## src/rtl/selector41_rr_arbiter.sv

```systemverilog
// Round-robin arbiter sharing one 4:1 WIDTH-bit selector among four requesters.
// Grant, select lines, selected word, valid flag and source index are all
// registered; no combinational path exists from iReq to any output.
module selector41_rr_arbiter #(
   parameter int unsigned WIDTH     = 4,
   parameter int unsigned MAX_BURST = 4
) (
   input  logic             iClk,
   input  logic             iRst,
   input  logic [3:0]       iReq,
   input  logic [WIDTH-1:0] iC0,
   input  logic [WIDTH-1:0] iC1,
   input  logic [WIDTH-1:0] iC2,
   input  logic [WIDTH-1:0] iC3,
   output logic [3:0]       oGnt,
   output logic             oS1,
   output logic             oS0,
   output logic [WIDTH-1:0] oZ,
   output logic             oValid,
   output logic [1:0]       oSrc
);

   typedef enum logic {
      IDLE  = 1'b0,
      GRANT = 1'b1
   } stateT;

   stateT            state;
   logic [1:0]       g;
   logic [1:0]       p;
   logic [3:0]       cnt;

   logic [1:0]       winner;
   logic             found;
   logic [1:0]       scanIdx;
   logic             holderReq;
   logic             othersPending;
   logic             burstDone;
   logic [WIDTH-1:0] selData;

   // Round-robin pick: first set request scanning upward from p+1, wrapping.
   // In GRANT p equals g, so this is also the re-pick order starting at g+1;
   // g is scanned last and therefore never wins while another request is set.
   always_comb begin
      winner  = '0;
      found   = 1'b0;
      scanIdx = '0;
      for (int unsigned i = 0; i < 4; i++) begin
         scanIdx = p + 2'd1 + 2'(i);
         if (!found && iReq[scanIdx]) begin
            winner = scanIdx;
            found  = 1'b1;
         end
      end
   end

   // Holder status and the 4:1 selector driven by the registered grant index.
   always_comb begin
      holderReq     = iReq[g];
      othersPending = |(iReq & ~(4'b0001 << g));
      burstDone     = (cnt == 4'(MAX_BURST));
      case (g)
         2'd0:    selData = iC0;
         2'd1:    selData = iC1;
         2'd2:    selData = iC2;
         default: selData = iC3;
      endcase
   end

   // Arbitration FSM: grant index, last-served pointer, burst counter, grant.
   always_ff @(posedge iClk) begin
      if (iRst) begin
         state <= IDLE;
         g     <= 2'd0;
         p     <= 2'd3;
         cnt   <= '0;
         oGnt  <= '0;
      end else begin
         case (state)
            IDLE: begin
               if (|iReq) begin
                  state <= GRANT;
                  g     <= winner;
                  p     <= winner;
                  cnt   <= 4'd1;
                  oGnt  <= 4'b0001 << winner;
               end
            end
            GRANT: begin
               if (!holderReq && !othersPending) begin
                  state <= IDLE;
                  oGnt  <= '0;
               end else if (!holderReq || (burstDone && othersPending)) begin
                  g     <= winner;
                  p     <= winner;
                  cnt   <= 4'd1;
                  oGnt  <= 4'b0001 << winner;
               end else if (!burstDone) begin
                  cnt   <= cnt + 4'd1;
               end
            end
            default: begin
               state <= IDLE;
               oGnt  <= '0;
            end
         endcase
      end
   end

   // Output word capture: transfer only when the holder is still requesting.
   always_ff @(posedge iClk) begin
      if (iRst) begin
         oZ     <= '0;
         oValid <= 1'b0;
         oSrc   <= 2'd0;
      end else if (state == GRANT && holderReq) begin
         oZ     <= selData;
         oValid <= 1'b1;
         oSrc   <= g;
      end else begin
         oValid <= 1'b0;
      end
   end

   assign oS1 = g[1];
   assign oS0 = g[0];

endmodule

```

## config.mk

```make
export PLATFORM = asap7
export DESIGN_NAME = selector41_rr_arbiter
export DESIGN_NICKNAME = d
export VERILOG_FILES = /design/src/rtl/selector41_rr_arbiter.sv
export SDC_FILE = /design/constraint.sdc
export NUM_CORES = 1
export LEC_CHECK = 0
export BUFFER_PORTS_ARGS = -buffer_cell BUFx2_ASAP7_75t_R
export CORE_UTILIZATION = 48
export CORNER = TC
export DETAILED_ROUTE_END_ITERATION = 8
export PLACE_DENSITY = 0.82
export SYNTH_ARGS = -nofsm -noshare
export SYNTH_HDL_FRONTEND = slang
export SYNTH_SLANG_ARGS = --single-unit
```

## constraint.sdc

```tcl
# times in ps, capacitances in fF
create_clock -name iClk -period 260 [get_ports iClk]
set_input_delay 52 -clock iClk [delete_from_list [all_inputs] [get_ports iClk]]
set_output_delay 52 -clock iClk [all_outputs]
set_load 0.5 [all_outputs]
```

## asap7_excerpts/config.mk

```make
# Some lines of asap7/config.mk
# A value set with ?= is a default, which the design's own settings replace.
export DONT_USE_CELLS          = *x1p*_ASAP7* *xp*_ASAP7*
export DONT_USE_CELLS          += SDF* ICG*
export PLACE_DENSITY ?= 0.60
export MIN_ROUTING_LAYER       ?= M2
export MIN_CLK_ROUTING_LAYER   ?= M4
export MAX_ROUTING_LAYER       ?= M7
```

## asap7_excerpts/tech.lef

```lef
# Some lines of asap7/lef/asap7_tech_1x_201209.lef
LAYER M2
  TYPE ROUTING ;
  DIRECTION HORIZONTAL ;
  WIDTH 0.018 ;
  PITCH 0.045 0.036 ;
END M2
LAYER M3
  TYPE ROUTING ;
  DIRECTION VERTICAL ;
  PITCH 0.036 ;
  WIDTH 0.018 ;
END M3
LAYER M4
  TYPE ROUTING ;
  DIRECTION HORIZONTAL ;
  PITCH 0.048 ;
  WIDTH 0.024 ;
END M4
LAYER M5
  TYPE ROUTING ;
  DIRECTION VERTICAL ;
  PITCH 0.048 ;
  WIDTH 0.024 ;
END M5
LAYER M6
  TYPE ROUTING ;
  DIRECTION HORIZONTAL ;
  PITCH 0.064 ;
  WIDTH 0.032 ;
END M6
LAYER M7
  TYPE ROUTING ;
  DIRECTION VERTICAL ;
  PITCH 0.064 ;
  WIDTH 0.032 ;
  TYPE ROUTING ;
  DIRECTION VERTICAL ;
END M7
# Some lines of asap7/lef/asap7sc7p5t_28_R_1x_220121a.lef
SITE asap7sc7p5t
  CLASS CORE ;
  SIZE 0.054 BY 0.270 ;
END asap7sc7p5t
```

## asap7_excerpts/setRC.tcl

```tcl
# Some lines of asap7/setRC.tcl
# kohm/um and fF/um, for estimates until the routed wires are extracted.
set_layer_rc -layer M2 -resistance 4.62311E-02 -capacitance 1.84542E-01
set_layer_rc -layer M3 -resistance 3.63251E-02 -capacitance 1.53955E-01
set_layer_rc -layer M4 -resistance 2.03083E-02 -capacitance 1.89434E-01
set_layer_rc -layer M5 -resistance 1.93005E-02 -capacitance 1.71593E-01
set_layer_rc -layer M6 -resistance 1.18619E-02 -capacitance 1.76146E-01
set_layer_rc -layer M7 -resistance 1.25311E-02 -capacitance 1.47030E-01
set_wire_rc -signal -resistance 3.23151E-02 -capacitance 1.73323E-01
set_wire_rc -clock -resistance 5.13971E-02 -capacitance 1.44549E-01
```

## asap7_excerpts/cells.lib

```liberty
/* An excerpt, not the whole library; the values are those that the flow read. Cells: for some kinds
   of gate, the type with the most instances after synthesis (run 1). Some cells of the worst setup
   path after synthesis (run 1) are included. Some of that path's arcs have their delay table, in
   full. Units and nominal conditions, the same in each file, are given once. Everything else is
   left out. */
/* asap7/lib/NLDM/asap7sc7p5t_INVBUF_RVT_TT_nldm_220122.lib.gz */
library (asap7sc7p5t_INVBUF_RVT_TT_nldm_211120) {
  delay_model : table_lookup;
  capacitive_load_unit (1,ff);
  leakage_power_unit : "1pW";
  time_unit : "1ps";
  voltage_unit : "1V";
  nom_temperature : 25;
  nom_voltage : 0.7;
  operating_conditions (PVT_0P7V_25C) {
    process : 1;
    temperature : 25;
    voltage : 0.7;
  }
  lu_table_template (delay_template_7x7_x1) {
    variable_1 : input_net_transition;
    variable_2 : total_output_net_capacitance;
  }
  cell (BUFx6f_ASAP7_75t_R) {
    area : 0.1458;
    pin (Y) {
      direction : output;
      function : "A";
      timing () {
        related_pin : "A";
        timing_sense : positive_unate;
        timing_type : combinational;
        cell_fall (delay_template_7x7_x1) {
          index_1 ("5, 10, 20, 40, 80, 160, 320");
          index_2 ("2.88, 5.76, 11.52, 23.04, 46.08, 92.16, 184.32");
          values ( \
            "15.8558, 18.1043, 21.8641, 28.5753, 41.4033, 66.7055, 117.228", \
            "17.6858, 19.9362, 23.7036, 30.4251, 43.2495, 68.5685, 119.083", \
            "21.2604, 23.4789, 27.2467, 33.9522, 46.7578, 72.028, 122.543", \
            "27.2737, 29.6023, 33.501, 40.2615, 53.0502, 78.4474, 128.971", \
            "35.5785, 38.1133, 42.1747, 49.1103, 61.9839, 87.2891, 137.748", \
            "46.8189, 49.6562, 54.0969, 61.3466, 74.2953, 99.6163, 150.213", \
            "62.2754, 65.5446, 70.569, 78.3292, 91.6669, 116.761, 167" \
          );
        }
      }
    }
    pin (A) {
      direction : input;
      capacitance : 1.20287;
    }
  }
  cell (INVx1_ASAP7_75t_R) {
    area : 0.04374;
    leakage_power () {
      value : 51.1588;
    }
    pin (Y) {
      direction : output;
      function : "!A";
    }
    pin (A) {
      direction : input;
      capacitance : 0.619928;
    }
  }
}
/* asap7/lib/NLDM/asap7sc7p5t_OA_RVT_TT_nldm_211120.lib.gz */
library (asap7sc7p5t_OA_RVT_TT_nldm_211120) {
  cell (OA211x2_ASAP7_75t_R) {
    area : 0.11664;
    leakage_power () {
      value : 158.446;
    }
    pin (Y) {
      direction : output;
      function : "(A1 * B * C) + (A2 * B * C)";
    }
    pin (A1) {
      direction : input;
      capacitance : 0.488092;
    }
    pin (A2) {
      direction : input;
      capacitance : 0.516908;
    }
    pin (B) {
      direction : input;
      capacitance : 0.393812;
    }
    pin (C) {
      direction : input;
      capacitance : 0.404454;
    }
  }
}
/* asap7/lib/NLDM/asap7sc7p5t_SEQ_RVT_TT_nldm_220123.lib */
library (asap7sc7p5t_SEQ_RVT_TT_nldm_220123) {
  cell (DFFHQNx1_ASAP7_75t_R) {
    area : 0.2916;
    leakage_power () {
      value : 229.737;
    }
    pin (QN) {
      direction : output;
      function : "IQN";
    }
    pin (CLK) {
      direction : input;
      capacitance : 0.474736;
    }
    pin (D) {
      direction : input;
      capacitance : 0.558822;
    }
    ff (IQN,IQNN) {
      clocked_on : "CLK";
      next_state : "!D";
    }
  }
}
/* asap7/lib/NLDM/asap7sc7p5t_SIMPLE_RVT_TT_nldm_211120.lib.gz */
library (asap7sc7p5t_SIMPLE_RVT_TT_nldm_211120) {
  lu_table_template (delay_template_7x7_x1) {
    variable_1 : input_net_transition;
    variable_2 : total_output_net_capacitance;
  }
  cell (NAND2x1_ASAP7_75t_R) {
    area : 0.08748;
    leakage_power () {
      value : 91.2355;
    }
    pin (Y) {
      direction : output;
      function : "(!A) + (!B)";
      timing () {
        related_pin : "A";
        timing_sense : negative_unate;
        timing_type : combinational;
        cell_rise (delay_template_7x7_x1) {
          index_1 ("5, 10, 20, 40, 80, 160, 320");
          index_2 ("0.72, 1.44, 2.88, 5.76, 11.52, 23.04, 46.08");
          values ( \
            "10.3771, 13.3413, 19.1228, 30.5845, 53.379, 98.8811, 189.833", \
            "12.0925, 15.154, 20.9162, 32.3863, 55.2153, 100.62, 191.583", \
            "15.7507, 18.7545, 24.5881, 36.0576, 58.8838, 104.254, 195.214", \
            "21.3315, 25.3203, 32.1452, 43.7216, 66.2966, 111.945, 202.613", \
            "29.1912, 34.8475, 43.9521, 58.3469, 81.6269, 126.7, 217.199", \
            "40.4332, 48.1528, 60.5689, 80.4883, 110.823, 157.212, 247.532", \
            "57.4361, 67.6185, 84.5849, 111.54, 153.242, 214.379, 309.309" \
          );
        }
      }
    }
    pin (A) {
      direction : input;
      capacitance : 0.990183;
    }
    pin (B) {
      direction : input;
      capacitance : 0.990331;
    }
  }
}
```

The excerpt's cells in the synthesized netlist (run 1)
instances and area
  library cell      count  total area (um^2)
  INVx1             30     1.312
  DFFHQNx1          20     5.832
  NAND2x1           17     1.487
  OA211x2           16     1.866
  BUFx6f            1      0.146
  other types (23)  73     7.800
  total             157    18.444

Slew, load and delay along the worst setup path after synthesis (run 1)
No wires, ideal clock.

start of the path
  path type = register -> register
  launch clock arrival = 0.0 ps

arc by arc
  library cell  pins     transitions  input slew (ps)  output load (fF)  arc delay (ps)
  DFFHQNx1      CLK->QN  rise->fall   0.0              4.77              65.4
  BUFx6f        A->Y     fall->fall   46.9             7.70              32.4
  OA211x2       A1->Y    fall->fall   14.7             3.19              38.6
  OR3x1         B->Y     fall->fall   21.9             1.32              34.4
  AO32x1        A1->Y    fall->fall   16.1             0.63              29.0
  BUFx3         A->Y     fall->fall   11.7             4.05              22.7
  NAND2x1       A->Y     fall->rise   13.8             2.16              19.4
  OA211x2       B->Y     rise->rise   26.3             0.56              29.5

at the end point
  arrival time = 271.5 ps
  data required time = 239.8 ps
  slack = -31.6 ps

==> out/metrics.csv, run 1 <==
stage,metric,value,unit
run_status,status,"finished, violations left",
run_status,violations,negative setup slack,
yosys,ys.flop_type,DFFHQNx1,
pwr,power.density,16800,mW/mm²
hold_path,min_from,iRst,
pwr,ir_worst_vdd,0.00476,V
routing,drt_first_pass_iters,2,
layout,fillers,189,
routing,wl_m3,187,µm
yosys,synth_seq_area_share,0.316,
timing,max_freq,3600,MHz
die,start_util,0.504,
yosys,synth_common_cells,"INVx1, DFFHQNx1, NAND2x1, OA211x2",
timing,min_period,277,ps
clock_network,clock_latency,46,ps
die,die_h,8.20,µm
timing,timing.final.ws_setup,-17.4,ps
layout,diodes,0,
yosys,ys_seq_elements,20,
placed_design,portBuffers,34,
timing,setup_tns,-134,ps
die,ioPinCount,35,
timing,finalHoldViolCount,0,
yosys,yosysTopAreaCellShare,0.316,
worst_setup_path,r2r_end,cnt[3]$_SDFFE_PP0P_,
layout,finalNetCount,239,
yosys,syn_nets,179,
run,cap_violations,0,
timing,worstMarginPinSlew,57.5,ps
routing,drtIter0Drc,23,
layout,area_growth,32.8,%
yosys,synth_cell_types,28,
routing,drc_errors,0,
placed_design,place_ws,-16.5,ps
hold_path,min_path_type,input pin to register,
grt,track_usage,0.0700,
routing,via_per_inst,6.12,
layout,fin_cells,259,
worst_setup_path,start_kind,register,
worst_setup_path,r2r.worst_path.cells,7,
die,die_area,67.2,µm²
worst_setup_path,end_kind,register,
timing,period_share,1.07,
hold_path,hold-path-endpoint,oGnt[3]$_SDFFE_PP0P_,
routing,ant_nets,0,
timing,maxSlewHeadroom,0.820,
layout,multi_input_area,10.7,µm²
clock_network,hold_buffers,0,
grt,grt_start_max_net_pins,17,
placed_design,place_hpwl,315,µm
yosys,yosysMostFrequentCell,INVx1,
clock_network,htreeDepth,1,
worst_setup_path,timing.critical_path.arrival,310,ps
die,core,36.6,µm²
worst_setup_path,r2r_slack,-17,ps
routing,via_count,1585,
layout,regArea,5.83,µm²
yosys,syn_inst,157,
placed_design,dp_cells,253,
layout,final_layout_size_suffix_gt1_frac,0.484,
hold_path,holdPathStages,3,
die,die_w,8.20,µm
timing,drv_slew,0,
routing,route.m4.wl,30,µm
grt,grt_pass1_vias,1533,
worst_setup_path,criticalPathCategory,register to register,
routing,totalWireLength,376,µm
timing,grt_setup_unrepaired,yes,
yosys,synthTopCellsByArea,"DFFHQNx1, OA211x2, NAND2x1",
timing,setup_viol,12,
clock_network,cts_tree,done,
worst_setup_path,required,292,ps
routing,wl_m2,133,µm
clock_network,cts_root_buf,BUFx2,
placed_design,place.gp.congestion,0.485,
pwr,leakagePower,21.2,nW
timing,finClkSkew,4.67,ps
yosys,synth.avg_cell_area,0.117,µm²
die,rows,22,
worst_setup_path,rr_startpoint,g[1]$_SDFFE_PP0P_,
clock_network,cts_buffers,3,
worst_setup_path,cp_max_fo,4,
yosys,yosys_warnings,1,
clock_network,ctsLongestPathBuffers,2,
grt,grt_remaining_overflow,0,
clock_network,numClockSinks,20,
layout,final_util,0.670,
grt,grt_pass1_wl,618,µm
clock_network,clk_pin_slew,34,ps
routing,wire_per_inst,1.45,µm
yosys,yosysTopAreaCell,DFFHQNx1,
yosys,async_flop_share,0,
yosys,synth_area,18.4,µm²
## logic make-up (layout without fill, tap and decap cells)
group | count (synthesis) | after routing | synth area share
compound gates | 45 | 45 | 0.307
buf+inv | 38 | 96 | 0.109
flops | 20 | 20 | 0.316
simple gates | 54 | 54 | 0.268
## cells in the final DEF, fill, tap and decap left out, types with 3 or more instances in the layout
| cell type | synthesis | final |
|---|---|---|
| BUFx3 | 3 | 24 |
| OR5x1 | 3 | 3 |
| OR2x2 | 7 | 7 |
| INVx1 | 30 | 29 |
| OA21x2 | 7 | 7 |
| AND3x1 | 4 | 4 |
| DFFHQNx1 | 20 | 20 |
| AO21x1 | 5 | 5 |
| NOR2x1 | 8 | 8 |
| OR3x1 | 7 | 7 |
| BUFx2 | 2 | 37 |
| OA211x2 | 16 | 16 |
| AOI211x1 | 8 | 8 |
| AND2x2 | 3 | 3 |
| NAND2x1 | 17 | 16 |
## power by group
group          internal, W  switching (W)
combinational     0.000126       0.000107
sequential        0.000126      0.0000148
clock            0.0000121      0.0000264
## registers in the layout, summed over array words and instances (netlist names)
register / flops
oZ: 4
g: 2
oSrc: 2
state: 1
oValid: 1
p: 2
cnt: 4
oGnt: 4
## metal layers
metal	vias to the layer above	track usage	part of all wire
M2	822	0.137	0.35
M5	0	0.0303	0.066
M4	30	0.0270	0.080
M1	655	-	-
M3	78	0.148	0.50
M6	0	0	0
M7	-	0	0
## timing repair
item | in CTS | in global routing
pin swaps | 10 | 11
gates resized for setup | 2 | 2
setup buffers | 0 | 4
endpoints found under the setup margin | 15 | 17
## through the flow
stage	area (µm²)	power (W)	hold slack [ps]
6_report	24.5	0.000413	34.5
5_1_grt	24.5	0.000426	34.5
4_1_cts	24.2	0.000409	34.0
3_5_place_dp	24.0	0.000371	58.1
3_3_place_gp	24.0	0.000367	58.3
2_1_floorplan	18.6	0.000306	56.3
## worst max-delay path by stage
stage / startpoint / endpoint / depth (start not counted)
2_1_floorplan: g[0]$_SDFFE_PP0P_ / g[0]$_SDFFE_PP0P_ / 7
3_3_place_gp: g[1]$_SDFFE_PP0P_ / oGnt[0]$_SDFFE_PP0P_ / 6
3_5_place_dp: g[0]$_SDFFE_PP0P_ / g[0]$_SDFFE_PP0P_ / 7
4_1_cts: g[1]$_SDFFE_PP0P_ / oGnt[0]$_SDFFE_PP0P_ / 6
5_1_grt: g[1]$_SDFFE_PP0P_ / cnt[3]$_SDFFE_PP0P_ / 7
6_report: g[1]$_SDFFE_PP0P_ / cnt[3]$_SDFFE_PP0P_ / 7
## critical path, cell delays in order, from the launching register on
cell	delay [ps]
DFFHQNx1	67
BUFx3	27
INVx4	6
OA211x2	39
OR3x1	40
OR5x1	48
AND4x1	22
AOI211x1	14
## cell type report
class / instances / share of cell area
clock buffers: 3 / 0.00893
inverters: 32 / 0.0613
multi-input cells: 99 / 0.436
flip-flops and latches: 20 / 0.238
well taps: 44 / 0.0524
repair buffers: 61 / 0.204
Note: power is estimated with default switching activity, not from simulation.
==> inputs of run 2 (changes only) <==
Settings changed: CELL_PAD_IN_SITES_DETAIL_PLACEMENT set to 0, CELL_PAD_IN_SITES_GLOBAL_PLACEMENT set to 2, CORE_UTILIZATION 48 to 30, PLACE_DENSITY 0.82 to 0.83, REMOVE_ABC_BUFFERS set to 1.
==> out/metrics.csv, run 2 (synthesis gave the netlist of run 1 again) <==
stage,metric,value,unit,change
run_status,status,"finished, violations left",,
run_status,violations,negative setup slack,,
pwr,swShare,0.354,,-0.00641
pwr,clockPowerShare,0.111,,+0.018
grt,grt_pass1_wl,662,µm,+7.1%
layout,final_common_cell,BUFx2,,
clock_network,cts_root_buf,BUFx2,,
worst_setup_path,required,300,ps,+7 ps
worst_setup_path,criticalPathCategory,register to register,,
placed_design,place_hpwl,316,µm,+0.44%
clock_network,cts_buffers,3,,unchanged
routing,drc_errors,0,,unchanged
timing,finalHoldViolCount,0,,unchanged
die,rows,28,,+27%
pwr,cell_internal_pwr,0.000282,W,+6.8%
pwr,comb_power_share,0.566,,about the same
grt,grt_remaining_overflow,0,,unchanged
routing,wl_m3,169,µm,-9.6%
grt,track_usage,0.0525,,-0.0176
routing,drtIter0Drc,65,,+180%
die,ioPinCount,35,,unchanged
grt,grt_pass1_vias,1491,,-2.7%
layout,final_area,25.5,µm²,+4.2%
clock_network,htreeDepth,1,,unchanged
pwr,ir_worst_vdd,0.00331,V,-30%
routing,route.m4.wl,41,µm,+37%
timing,min_period,268,ps,-9.07 ps
placed_design,place.gp.congestion,0.518,,+6.8%
timing,setup_viol,8,,-4
worst_setup_path,cp_max_fo,8,,+4
hold_path,min_path_type,input pin to register,,
placed_design,portBuffers,34,,unchanged
clock_network,clock_latency,48,ps,about the same
worst_setup_path,start_kind,register,,
clock_network,clk_pin_slew,37,ps,+3 ps
placed_design,placed_cell_area,24.7,µm²,+2.9%
routing,wire_per_inst,1.44,µm,-1.1%
layout,layout_common_cells,"BUFx2, INVx1, BUFx3",,
die,die_w,9.84,µm,+20%
clock_network,cts_tree,done,,
layout,diodes,0,,unchanged
run,cap_violations,0,,unchanged
worst_setup_path,end_kind,register,,
worst_setup_path,timing.critical_path.arrival,308,ps,-2 ps
pwr,p_switching,0.000154,W,+3.9%
layout,finalNetCount,245,,+2.5%
die,core,58.8,µm²,+61%
timing,maxSlewHeadroom,0.815,,-0.00517
layout,final_layout_size_suffix_gt1_frac,0.500,,+0.0163
routing,drt_first_pass_iters,4,,+2
routing,ant_nets,0,,unchanged
timing,worstMarginPinSlew,59.1,ps,+1.66 ps
die,die_area,96.8,µm²,+44%
die,die_h,9.84,µm,+20%
pwr,power.density,17100,mW/mm²,+1.5%
routing,via_per_inst,5.58,,-8.8%
pwr,pwr-share-seq,0.323,,-0.018
timing,finClkSkew,3.77,ps,-0.892 ps
grt,grt_start_max_net_pins,17,,unchanged
routing,wl_m2,172,µm,+29%
clock_network,numClockSinks,20,,unchanged
layout,area_growth,38.4,%,
pwr,leakagePower,22.3,nW,+5.1%
timing,period_share,1.03,,-0.0349
timing,drv_slew,0,,unchanged
timing,grt_setup_unrepaired,yes,,
layout,reg_top3,"cnt: 4 flops, oGnt: 4 flops, oZ: 4 flops",,
die,start_util,0.314,,-0.191
timing,timing.final.ws_setup,-8.38,ps,+9.07 ps
routing,via_count,1552,,-2.1%
timing,whs,24.0,ps,-10.6 ps
timing,max_freq,3730,MHz,+3.4%
clock_network,ctsLongestPathBuffers,2,,unchanged
routing,totalWireLength,399,µm,+6.1%
-- run 2: routing by layer --
layer	part of all wire	vias to the layer above	GRT usage
M4	0.10	13	0.0246
M3	0.42	74	0.0932
M6	0	0	0
M5	0.038	0	0.0217
M7	0	-	0
M1	-	668	-
M2	0.43	797	0.118
-- run 2: layout make-up --
type                    instances  area [µm²]
inverters                      32        1.46
multi-input cells              99        10.7
well taps                      56        1.63
flip-flops and latches         20        5.83
clock buffers                   4       0.335
fillers                       319        33.3
repair buffers                 67        5.54
-- run 2: final timing paths --
kind / slack, ps / from / cells after the start / to
worst min-delay path: 24 / iRst / 2 / cnt[3]$_SDFFE_PP0P_
worst max register to register: -8 / g[0]$_SDFFE_PP0P_ / 7 / g[0]$_SDFFE_PP0P_
worst min register to register: 58 / oZ[2]$_SDFFE_PP0P_ / 1 / oZ[2]$_SDFFE_PP0P_
worst max-delay path: -8 / g[0]$_SDFFE_PP0P_ / 7 / g[0]$_SDFFE_PP0P_
-- run 2: through the flow --
step,setup TNS (ps),utilization,std cells,setup slack [ps],power [W]
3_5_place_dp,-109,0.419,270,-22.9,0.000377
4_1_cts,-29.8,0.433,278,-9.44,0.000437
5_1_grt,-130,0.434,278,-17.0,0.000454
6_report,-27.2,0.434,278,-8.38,0.000436
3_3_place_gp,-93.3,0.419,270,-18.5,0.000378
2_1_floorplan,-1081,-,151,-96.5,0.000287
-- run 2: repair_timing --
| item | in CTS | in global routing |
|---|---|---|
| endpoints found under the setup margin | 10 | 16 |
| hold buffers | 0 | 0 |
| pin swaps | 10 | 7 |
| resized for setup | 4 | 1 |
| setup buffers | 4 | 0 |
| cloned | 0 | 0 |
-- run 2: critical path: stages (launching register included) --
cell,delay [ps]
DFFHQNx1,60
BUFx6f,23
NAND2x1,9
OA211x2,40
OR3x1,34
AO32x2,46
NAND2x2,19
OA211x2,28
-- run 2: power groups by stage --
stage | clock [W] | combinational [W] | sequential [W]
after detailed placement | 0 | 0.000231 | 0.000145
final | 0.0000483 | 0.000247 | 0.000141
after floorplan | 0 | 0.000129 | 0.000158
after CTS | 0.0000497 | 0.000247 | 0.000141
after global placement | 0 | 0.000232 | 0.000146
after global routing | 0.0000520 | 0.000260 | 0.000142
